--- config.mk ---
export PLATFORM = ihp-sg13g2
export DESIGN_NAME = imem_fetch_unit_flat
export DESIGN_NICKNAME = d
export VERILOG_FILES = /design/src/rtl/imem_fetch_unit_if.sv /design/src/rtl/imem_fetch_unit.sv /design/src/flat_wrapper.sv
export SDC_FILE = /design/constraint.sdc
export NUM_CORES = 1
export LEC_CHECK = 0
export BUFFER_PORTS_ARGS = -buffer_cell sg13g2_buf_2
export CAP_MARGIN = 20
export CORE_UTILIZATION = 35
export CTS_BUF_LIST = sg13g2_buf_4 sg13g2_buf_8
export DETAILED_ROUTE_END_ITERATION = 7
export PLACE_DENSITY = 0.64
export SLEW_MARGIN = 20
export SYNTH_ARGS = -nofsm -noshare
export SYNTH_HDL_FRONTEND = slang
export SYNTH_SLANG_ARGS = --single-unit
--- constraint.sdc ---
create_clock -name clk_i -period 3.1 [get_ports clk_i]
set_input_delay 0.31 -clock clk_i [delete_from_list [all_inputs] [get_ports clk_i]]
set_output_delay 0.31 -clock clk_i [all_outputs]
set_load 0.01 [all_outputs]
--- src/rtl/imem_fetch_unit_if.sv ---
// imem_fetch_unit_if: CPU-side fetch handshake and instruction RAM port bundle.
interface imem_fetch_unit_if #(
    parameter int ADDR_W = 32,
    parameter int DATA_W = 32
);
    logic              cpu_req_i;
    logic [ADDR_W-1:0] cpu_addr_i;
    logic              cpu_gnt_o;
    logic              cpu_rvalid_o;
    logic              cpu_rready_i;
    logic [DATA_W-1:0] cpu_rdata_o;
    logic              cpu_err_o;
    logic              flush_i;
    logic              instr_req_o;
    logic              instr_gnt_i;
    logic [ADDR_W-1:0] instr_addr_o;
    logic              instr_rvalid_i;
    logic [DATA_W-1:0] instr_rdata_i;
    logic [6:0]        instr_rdata_intg_i;
    logic              instr_err_i;
    modport slave (
        input  cpu_req_i, cpu_addr_i, cpu_rready_i, flush_i, instr_gnt_i,
               instr_rvalid_i, instr_rdata_i, instr_rdata_intg_i, instr_err_i,
        output cpu_gnt_o, cpu_rvalid_o, cpu_rdata_o, cpu_err_o, instr_req_o, instr_addr_o
    );
    modport master (
        output cpu_req_i, cpu_addr_i, cpu_rready_i, flush_i, instr_gnt_i,
               instr_rvalid_i, instr_rdata_i, instr_rdata_intg_i, instr_err_i,
        input  cpu_gnt_o, cpu_rvalid_o, cpu_rdata_o, cpu_err_o, instr_req_o, instr_addr_o
    );
endinterface

--- src/rtl/imem_fetch_unit.sv ---
// imem_fetch_unit: registered req/gnt/rvalid instruction fetch with outstanding tracking,
// response FIFO and flush-driven discard of stale responses.
module imem_fetch_unit #(
    parameter int ADDR_W          = 32,
    parameter int DATA_W          = 32,
    parameter int MAX_OUTSTANDING = 2,
    parameter int FIFO_DEPTH      = 2
) (
    input logic clk_i,
    input logic rst_i,
    imem_fetch_unit_if.slave bus
);
    localparam int CW = $clog2(MAX_OUTSTANDING + 1);
    localparam int FW = $clog2(FIFO_DEPTH + 1);
    localparam int PW = FIFO_DEPTH > 1 ? $clog2(FIFO_DEPTH) : 1;
    localparam int SW = (CW > FW ? CW : FW) + 2;
    typedef enum logic {IDLE, REQ} state_t;
    state_t state, state_n;
    logic [ADDR_W-1:0] addr_q;
    logic [CW-1:0] outstanding, outstanding_n, discard, discard_n;
    logic pend_disc, pend_disc_n;
    logic [FW-1:0] count;
    logic [PW-1:0] rd_ptr, wr_ptr;
    logic [DATA_W:0] mem [FIFO_DEPTH];
    logic gnt_fire, gnt_to_disc, gnt_to_out, rv_disc, rv_push, push, pop, credit_ok, accept;
    logic [SW-1:0] ram_need, fifo_need;
    logic unused_intg;
    assign unused_intg = ^bus.instr_rdata_intg_i;
    always_comb begin
        gnt_fire      = state == REQ && bus.instr_gnt_i;
        // a grant for a request issued before a flush carries stale data
        gnt_to_disc   = gnt_fire && (pend_disc || bus.flush_i);
        gnt_to_out    = gnt_fire && !gnt_to_disc;
        rv_disc       = bus.instr_rvalid_i && discard != '0;
        rv_push       = bus.instr_rvalid_i && discard == '0 && outstanding != '0;
        // discards still occupy the RAM, so they count against the in-flight limit
        ram_need      = SW'(outstanding) + SW'(discard) + SW'(gnt_fire);
        fifo_need     = SW'(outstanding) + SW'(count) + SW'(gnt_to_out);
        credit_ok     = ram_need < SW'(MAX_OUTSTANDING) && fifo_need < SW'(FIFO_DEPTH);
        accept        = bus.cpu_req_i && !bus.flush_i && (state == IDLE || gnt_fire) && credit_ok;
        push          = rv_push && !bus.flush_i;
        pop           = count != '0 && bus.cpu_rready_i && !bus.flush_i;
        state_n       = accept ? REQ : gnt_fire ? IDLE : state;
        pend_disc_n   = state_n == REQ && !accept && (pend_disc || bus.flush_i);
        outstanding_n = bus.flush_i ? '0 : outstanding + CW'(gnt_to_out) - CW'(rv_push);
        discard_n     = bus.flush_i
                      ? discard + outstanding + CW'(gnt_fire) - CW'(rv_disc) - CW'(rv_push)
                      : discard + CW'(gnt_to_disc) - CW'(rv_disc);
    end
    assign bus.cpu_gnt_o    = accept;
    assign bus.instr_req_o  = state == REQ;
    assign bus.instr_addr_o = addr_q;
    assign bus.cpu_rvalid_o = count != '0;
    assign bus.cpu_rdata_o  = count != '0 ? mem[rd_ptr][DATA_W-1:0] : '0;
    assign bus.cpu_err_o    = count != '0 && mem[rd_ptr][DATA_W];
    always_ff @(posedge clk_i) begin
        if (rst_i) begin
            state       <= IDLE;
            addr_q      <= '0;
            outstanding <= '0;
            discard     <= '0;
            pend_disc   <= 1'b0;
            count       <= '0;
            rd_ptr      <= '0;
            wr_ptr      <= '0;
        end else begin
            state       <= state_n;
            outstanding <= outstanding_n;
            discard     <= discard_n;
            pend_disc   <= pend_disc_n;
            if (accept) addr_q <= {bus.cpu_addr_i[ADDR_W-1:2], 2'b00};
            if (bus.flush_i) begin
                count  <= '0;
                rd_ptr <= '0;
                wr_ptr <= '0;
            end else begin
                count <= count + FW'(push) - FW'(pop);
                if (push) wr_ptr <= wr_ptr == PW'(FIFO_DEPTH - 1) ? '0 : wr_ptr + 1'b1;
                if (pop) rd_ptr <= rd_ptr == PW'(FIFO_DEPTH - 1) ? '0 : rd_ptr + 1'b1;
            end
        end
    end
    always_ff @(posedge clk_i) begin
        if (push) mem[wr_ptr] <= {bus.instr_err_i, bus.instr_rdata_i};
    end
endmodule

--- src/flat_wrapper.sv ---
// flat-port wrapper written by rule: the top's interface ports become plain ports
module imem_fetch_unit_flat 
#(
    parameter int ADDR_W          = 32,
    parameter int DATA_W          = 32,
    parameter int MAX_OUTSTANDING = 2,
    parameter int FIFO_DEPTH      = 2
)
  (clk_i, rst_i, bus_cpu_req_i, bus_cpu_addr_i, bus_cpu_rready_i, bus_flush_i, bus_instr_gnt_i, bus_instr_rvalid_i, bus_instr_rdata_i, bus_instr_rdata_intg_i, bus_instr_err_i, bus_cpu_gnt_o, bus_cpu_rvalid_o, bus_cpu_rdata_o, bus_cpu_err_o, bus_instr_req_o, bus_instr_addr_o);
  imem_fetch_unit_if #(.ADDR_W(ADDR_W), .DATA_W(DATA_W)) bus_i ();
  input logic clk_i;
  input logic rst_i;
  input wire logic [$bits(bus_i.cpu_req_i)-1:0] bus_cpu_req_i;
  input wire logic [$bits(bus_i.cpu_addr_i)-1:0] bus_cpu_addr_i;
  input wire logic [$bits(bus_i.cpu_rready_i)-1:0] bus_cpu_rready_i;
  input wire logic [$bits(bus_i.flush_i)-1:0] bus_flush_i;
  input wire logic [$bits(bus_i.instr_gnt_i)-1:0] bus_instr_gnt_i;
  input wire logic [$bits(bus_i.instr_rvalid_i)-1:0] bus_instr_rvalid_i;
  input wire logic [$bits(bus_i.instr_rdata_i)-1:0] bus_instr_rdata_i;
  input wire logic [$bits(bus_i.instr_rdata_intg_i)-1:0] bus_instr_rdata_intg_i;
  input wire logic [$bits(bus_i.instr_err_i)-1:0] bus_instr_err_i;
  output wire logic [$bits(bus_i.cpu_gnt_o)-1:0] bus_cpu_gnt_o;
  output wire logic [$bits(bus_i.cpu_rvalid_o)-1:0] bus_cpu_rvalid_o;
  output wire logic [$bits(bus_i.cpu_rdata_o)-1:0] bus_cpu_rdata_o;
  output wire logic [$bits(bus_i.cpu_err_o)-1:0] bus_cpu_err_o;
  output wire logic [$bits(bus_i.instr_req_o)-1:0] bus_instr_req_o;
  output wire logic [$bits(bus_i.instr_addr_o)-1:0] bus_instr_addr_o;
  assign bus_i.cpu_req_i = bus_cpu_req_i;
  assign bus_i.cpu_addr_i = bus_cpu_addr_i;
  assign bus_i.cpu_rready_i = bus_cpu_rready_i;
  assign bus_i.flush_i = bus_flush_i;
  assign bus_i.instr_gnt_i = bus_instr_gnt_i;
  assign bus_i.instr_rvalid_i = bus_instr_rvalid_i;
  assign bus_i.instr_rdata_i = bus_instr_rdata_i;
  assign bus_i.instr_rdata_intg_i = bus_instr_rdata_intg_i;
  assign bus_i.instr_err_i = bus_instr_err_i;
  assign bus_cpu_gnt_o = bus_i.cpu_gnt_o;
  assign bus_cpu_rvalid_o = bus_i.cpu_rvalid_o;
  assign bus_cpu_rdata_o = bus_i.cpu_rdata_o;
  assign bus_cpu_err_o = bus_i.cpu_err_o;
  assign bus_instr_req_o = bus_i.instr_req_o;
  assign bus_instr_addr_o = bus_i.instr_addr_o;
  imem_fetch_unit #(.ADDR_W(ADDR_W), .DATA_W(DATA_W), .MAX_OUTSTANDING(MAX_OUTSTANDING), .FIFO_DEPTH(FIFO_DEPTH)) u_core (.clk_i(clk_i), .rst_i(rst_i), .bus(bus_i));
endmodule
; ---- After elaboration in Yosys (flattened, before gate mapping)
; Memory sizes are Yosys's and may differ from the RTL's. A register that Yosys moved wholly into a read port is not among the register bits.
; Cells that the tools add are included.
; Widths: inputs -> output; s select.
[word_totals]
romBits = 0
mem_count = 1
latch_bits = 0
register_bits = 40
in_bits = 79
ramBits = 66
elab_cells = 64
out_inout_bits = 68
[classes]
eq_ne = 0
n_addsub = 16
magnitude_cmp = 2
muxes = 10
n_bitwise = 1
div_mod_pow = 0
shifts = 0
multipliers = 0
n_reduce_logical = 26
[mem_list]
columns = name, depth, word_bits, read_ports, rd_ports_with_merged_regs, wr, line_no
row1 = u_core.mem, 2, 33, 1, 1, 1, imem_fetch_unit.sv:24  ; logic [DATA_W:0] mem [FIFO_DEPTH];
[op_table]
columns = op, n
row1 = $mux 32, 1
row2 = $logic_and 1x1->1, 16
row3 = $sub 2x1->2, 5
row4 = $add 2x1->2, 4
row5 = $add 4x1->4, 2
row6 = $lt 4x2->1 const B, 2
row7 = $mux 1, 8
row8 = $add 2x2->3, 2
row9 = $reduce_bool 2->1, 3
row10 = $logic_not 1->1, 3
row11 = $add 1x1->1 const B, 2
row12 = $add 2x2->2, 1
row13 = $logic_not 2->1, 1
row14 = $logic_or 1x1->1, 2
row15 = $mux 2, 1
row16 = $reduce_or 2->1, 1
row17 = $not 1->1, 1

; ---- Depth between registers and ports, before layout
[depth]
ltp_word = 11
depth_mapped = 9

; ---- Worst setup path after synthesis
; OpenSTA, ideal clock, no wires.
[synth_timing]
kind = input to output
from = in bus_flush_i
to = out bus_cpu_gnt_o
required_ps = 2790
arrival_ps = 940
n_path_buf = 3
slack_ps = 1850
path_stages = 6
cell_sequence = buf_8 > nor2_2 > nor2b_2 > a221oi_1 > buf_8 > buf_8
[synth_between]
elab_chain_cells = 8
[synth_rtl]
columns = element, line_no
row1 = "start, declared", flat_wrapper.sv:16  ; input wire logic [$bits(bus_i.flush_i)-1:0] bus_flush_i;
row2 = $logic_or 1x1->1, imem_fetch_unit.sv:32  ; gnt_to_disc = gnt_fire && (pend_disc || bus.flush_i);
row3 = $logic_and 1x1->1, imem_fetch_unit.sv:32
row4 = $logic_not 1->1, imem_fetch_unit.sv:33  ; gnt_to_out = gnt_fire && !gnt_to_disc;
row5 = $logic_and 1x1->1, imem_fetch_unit.sv:33
row6 = $add 4x1->4, imem_fetch_unit.sv:38  ; fifo_need = SW'(outstanding) + SW'(count) + SW'(gnt_to_out);
row7 = $lt 4x2->1, imem_fetch_unit.sv:39  ; credit_ok = ram_need < SW'(MAX_OUTSTANDING) && fifo_need < SW'(FIFO_DEPTH);
row8 = $logic_and 1x1->1, imem_fetch_unit.sv:39
row9 = $logic_and 1x1->1 (*), imem_fetch_unit.sv:40  ; accept = bus.cpu_req_i && !bus.flush_i && (state == IDLE || gnt_fire) && credit_ok;
row10 = "end, declared", flat_wrapper.sv:22  ; output wire logic [$bits(bus_i.cpu_gnt_o)-1:0] bus_cpu_gnt_o;
; Mark *: on every way between the ends. The rest lies on a longest branch, timed or not.

==> impl_metrics.csv <==
group,metric,value,unit
clock_tree,numCtsBuffers,17,
finish,layout-drive-gt1-share,0.245,
yosys,synth_simple_gate_area_frac,0.155,
setup_path,cp-end-kind,"primary output",
clock_tree,clock_sinks,107,
yosys,ys_warn_count,1,
finish,diodes,0,
routing,routed_wl,18.1,mm
pwr,p_leak,1010,nW
clock_tree,clk_latency,0.24,ns
setup_path,cp_common_cell,"buf_1",
clock_tree,cts_buffer_depth,2,
routing,avgViaCountPerCell,5.09,
finish,nNetsFinal,838,
routing,route.vias.total,3876,
flow_run,max-cap-violations,0,
yosys,synthesis.area,0.00984,mm²
setup_path,startpoint_type,"register",
yosys,syn-instance-count,495,
clock_tree,path_clk_slew,0.03,ns
place,gp_congestion,0.581,
routing,wl_per_cell,23.7,µm
clock_tree,cts_tree,"done",
global_routing,grt_use_total,0.0595,
floorplan,fp.dieH,203,µm
setup_path,critical-path-max-stage-delay,0.26,ns
clock_tree,hold_buffers,0,
floorplan,nWellTaps,0,
sta,worst_slew_pin_slew,0.511,ns
outcome,violations,"fanout limit",
sta,clock_skew,0.0145,ns
routing,postRouteAntennaNets,0,
sta,post-route-period-util,0.580,
yosys,synth_comb_area_leader,"simple AND/OR/NAND/NOR gates",
setup_path,cp_cell_sequence,"buf_1 -> buf_1 -> buf_1 -> buf_1 -> nand2b_1 -> a21oi_1 -> buf_2",
finish,layout_commonest_cell,"buf_2",
clock_tree,htree_num_levels,4,
yosys,synth.area.mux_share,0.125,
setup_path,critical_path.max_fanout,8,
sta,slew_viol_final,0,
routing,drcViolationCount,0,
floorplan,die_x,203,µm
floorplan,initial_core_util,0.362,
yosys,synth_compound_area_frac,0.0937,
global_routing,grt_max_degree,17,
global_routing,antenna_found_initial,0,
finish,nFillCells,1655,
yosys,synth_xor_area_frac,0.0133,
routing,drtIter0Drc,174,
sta,slew_headroom,0.796,
yosys,synth-seq-area-share,0.533,
clock_tree,cts-root-buf,"buf_8",
finish,final_util,0.437,
outcome,outcome,"complete, but fails checks",
yosys,synth-seq-cells,107,
finish,synthToLayoutAreaGrowth,20.5,%
sta,setup_tns,0,ns
finish,final_cell_mix,"135 x buf_2, 107 x dfrbpq_1, 107 x tiehi",
floorplan,core,0.0272,mm²
pwr,ir_drop,2.88,mV
finish,final_cells,762,
sta,drv_fanout,1,
global_routing,grt_pass1_vias,4238,
floorplan,rows,43,
place,portBuffers,135,
sta,hold_viol_final,0,
sta,fin_crit,1.80,ns
yosys,synth-main-ff-cell,"dfrbpq_1",
hold_path,hold_path_class,"primary input to register",
setup_path,cp.required,2.79,ns
pwr,power_density,245,mW/mm²
floorplan,io_pins,147,
place,place_inst,740,
place,hpwl,14.5,mm
clock_tree,cts_resized,0,
setup_path,arrival,1.49,ns
routing,detail_route.first_pass.iterations,4,
sta,rsz0062_at_grt,"false",
setup_path,crit_type,"register to primary output",
setup_path,slowest_stage,"dfrbpq_1",
global_routing,grt_pass1_wl,28.0,mm
sta,fmax,0.556,GHz
global_routing,grt-ovfl-total,0,
clock_tree,cts_setup_buffers,0,
floorplan,die_area,0.0411,mm²
sta,setup_viol,0,
yosys,ys_types,36,
yosys,synth.avg_cell_area,19.9,µm²
[per-stage QoR]
step                cell area (µm²)  power (W)  hold WS, ns  worst slack [ns]
finish                        11900    0.00291        0.238              1.30
CTS                           11900    0.00293        0.226              1.24
floorplan                     10600    0.00213        0.299              1.85
detailed placement            11400    0.00218        0.296              1.15
global placement              11400    0.00218        0.293              1.21
global route                  11900    0.00300        0.188              1.11
[cells by family after synthesis]
kind of cell           count (synthesis)
AND/OR/NAND/NOR                      178
flip-flops                           107
AO/OA/AOI/OAI                         83
multiplexers                          68
buffers and inverters                 48
XOR/XNOR                               9
other                                  2
[power by group]
part,switching [W],internal (W)
Sequential,0.0000251,0.00196
Clock,0.000333,0.000405
Combinational,0.0000866,0.0000914
Total,0.000445,0.00246
[cells in the mapped netlist (3+ instances only)]
cell	n	area share
inv_1	6	0.0033
o21ai_1	10	0.0092
nand2_1	68	0.050
nor2_1	13	0.0096
nand3_1	3	0.0028
xnor2_1	7	0.010
dfrbpq_1	107	0.53
nor3_1	3	0.0028
mux2_1	68	0.13
nand2b_1	65	0.060
buf_8	8	0.019
buf_4	5	0.0074
a21oi_1	41	0.038
buf_1	22	0.016
buf_16	7	0.032
a21oi_2	28	0.041
nand4_1	4	0.0044
nor2b_1	5	0.0046
[path summary, 6_finish.rpt]
kind                              start  slack, ns  cells past startpoint                     endpoint
max                            register       1.30                      7          bus_cpu_rdata_o[25]
min                   bus_cpu_addr_i[9]       0.24                      3   u_core.bus.instr_addr_o[9]
max reg2reg           u_core.discard[0]       1.35                      9  u_core.bus.instr_addr_o[21]
min reg2reg  u_core.bus.instr_addr_o[9]       0.31                      2   u_core.bus.instr_addr_o[9]
[registers in the layout, summed over array words and instances (netlist names), named ones only]
name                     count
u_core.wr_ptr                1
u_core.rd_ptr                1
u_core.count                 2
u_core.pend_disc             1
u_core.discard               2
u_core.mem                  66
u_core.bus.instr_req_o       1
u_core.bus.instr_addr_o     30
u_core.outstanding           2
[worst max-delay path, delay by kind of cell (launching register included)]
kind,cells,cell delay [ns]
buf+inv,5,0.83
simple gates,1,0.11
flops,1,0.26
compound gates,1,0.06
[final cells by class]
cell class | count | area [µm²] | area share
Timing Repair Buffer | 180 | 1550 | 0.131
Multi-Input combinational cell | 338 | 3810 | 0.321
Inverter | 6 | 32.7 | 0.00275
Clock buffer | 17 | 401 | 0.0338
Clock inverter | 5 | 27.2 | 0.00230
Tie cell | 109 | 791 | 0.0667
Sequential cell | 107 | 5240 | 0.442
[layer usage]
| metal | track usage | up-vias | share of wire | wire, µm |
|---|---|---|---|---|
| Metal5 | 0 | - | 0 | 0 |
| Metal2 | 0.134 | 1681 | 0.50 | 8960 |
| Metal1 | - | 2165 | - | - |
| Metal4 | 0 | 0 | 0.0070 | 126 |
| Metal3 | 0.106 | 30 | 0.50 | 8970 |
No activity file was read; power rests on OpenSTA's default activity.
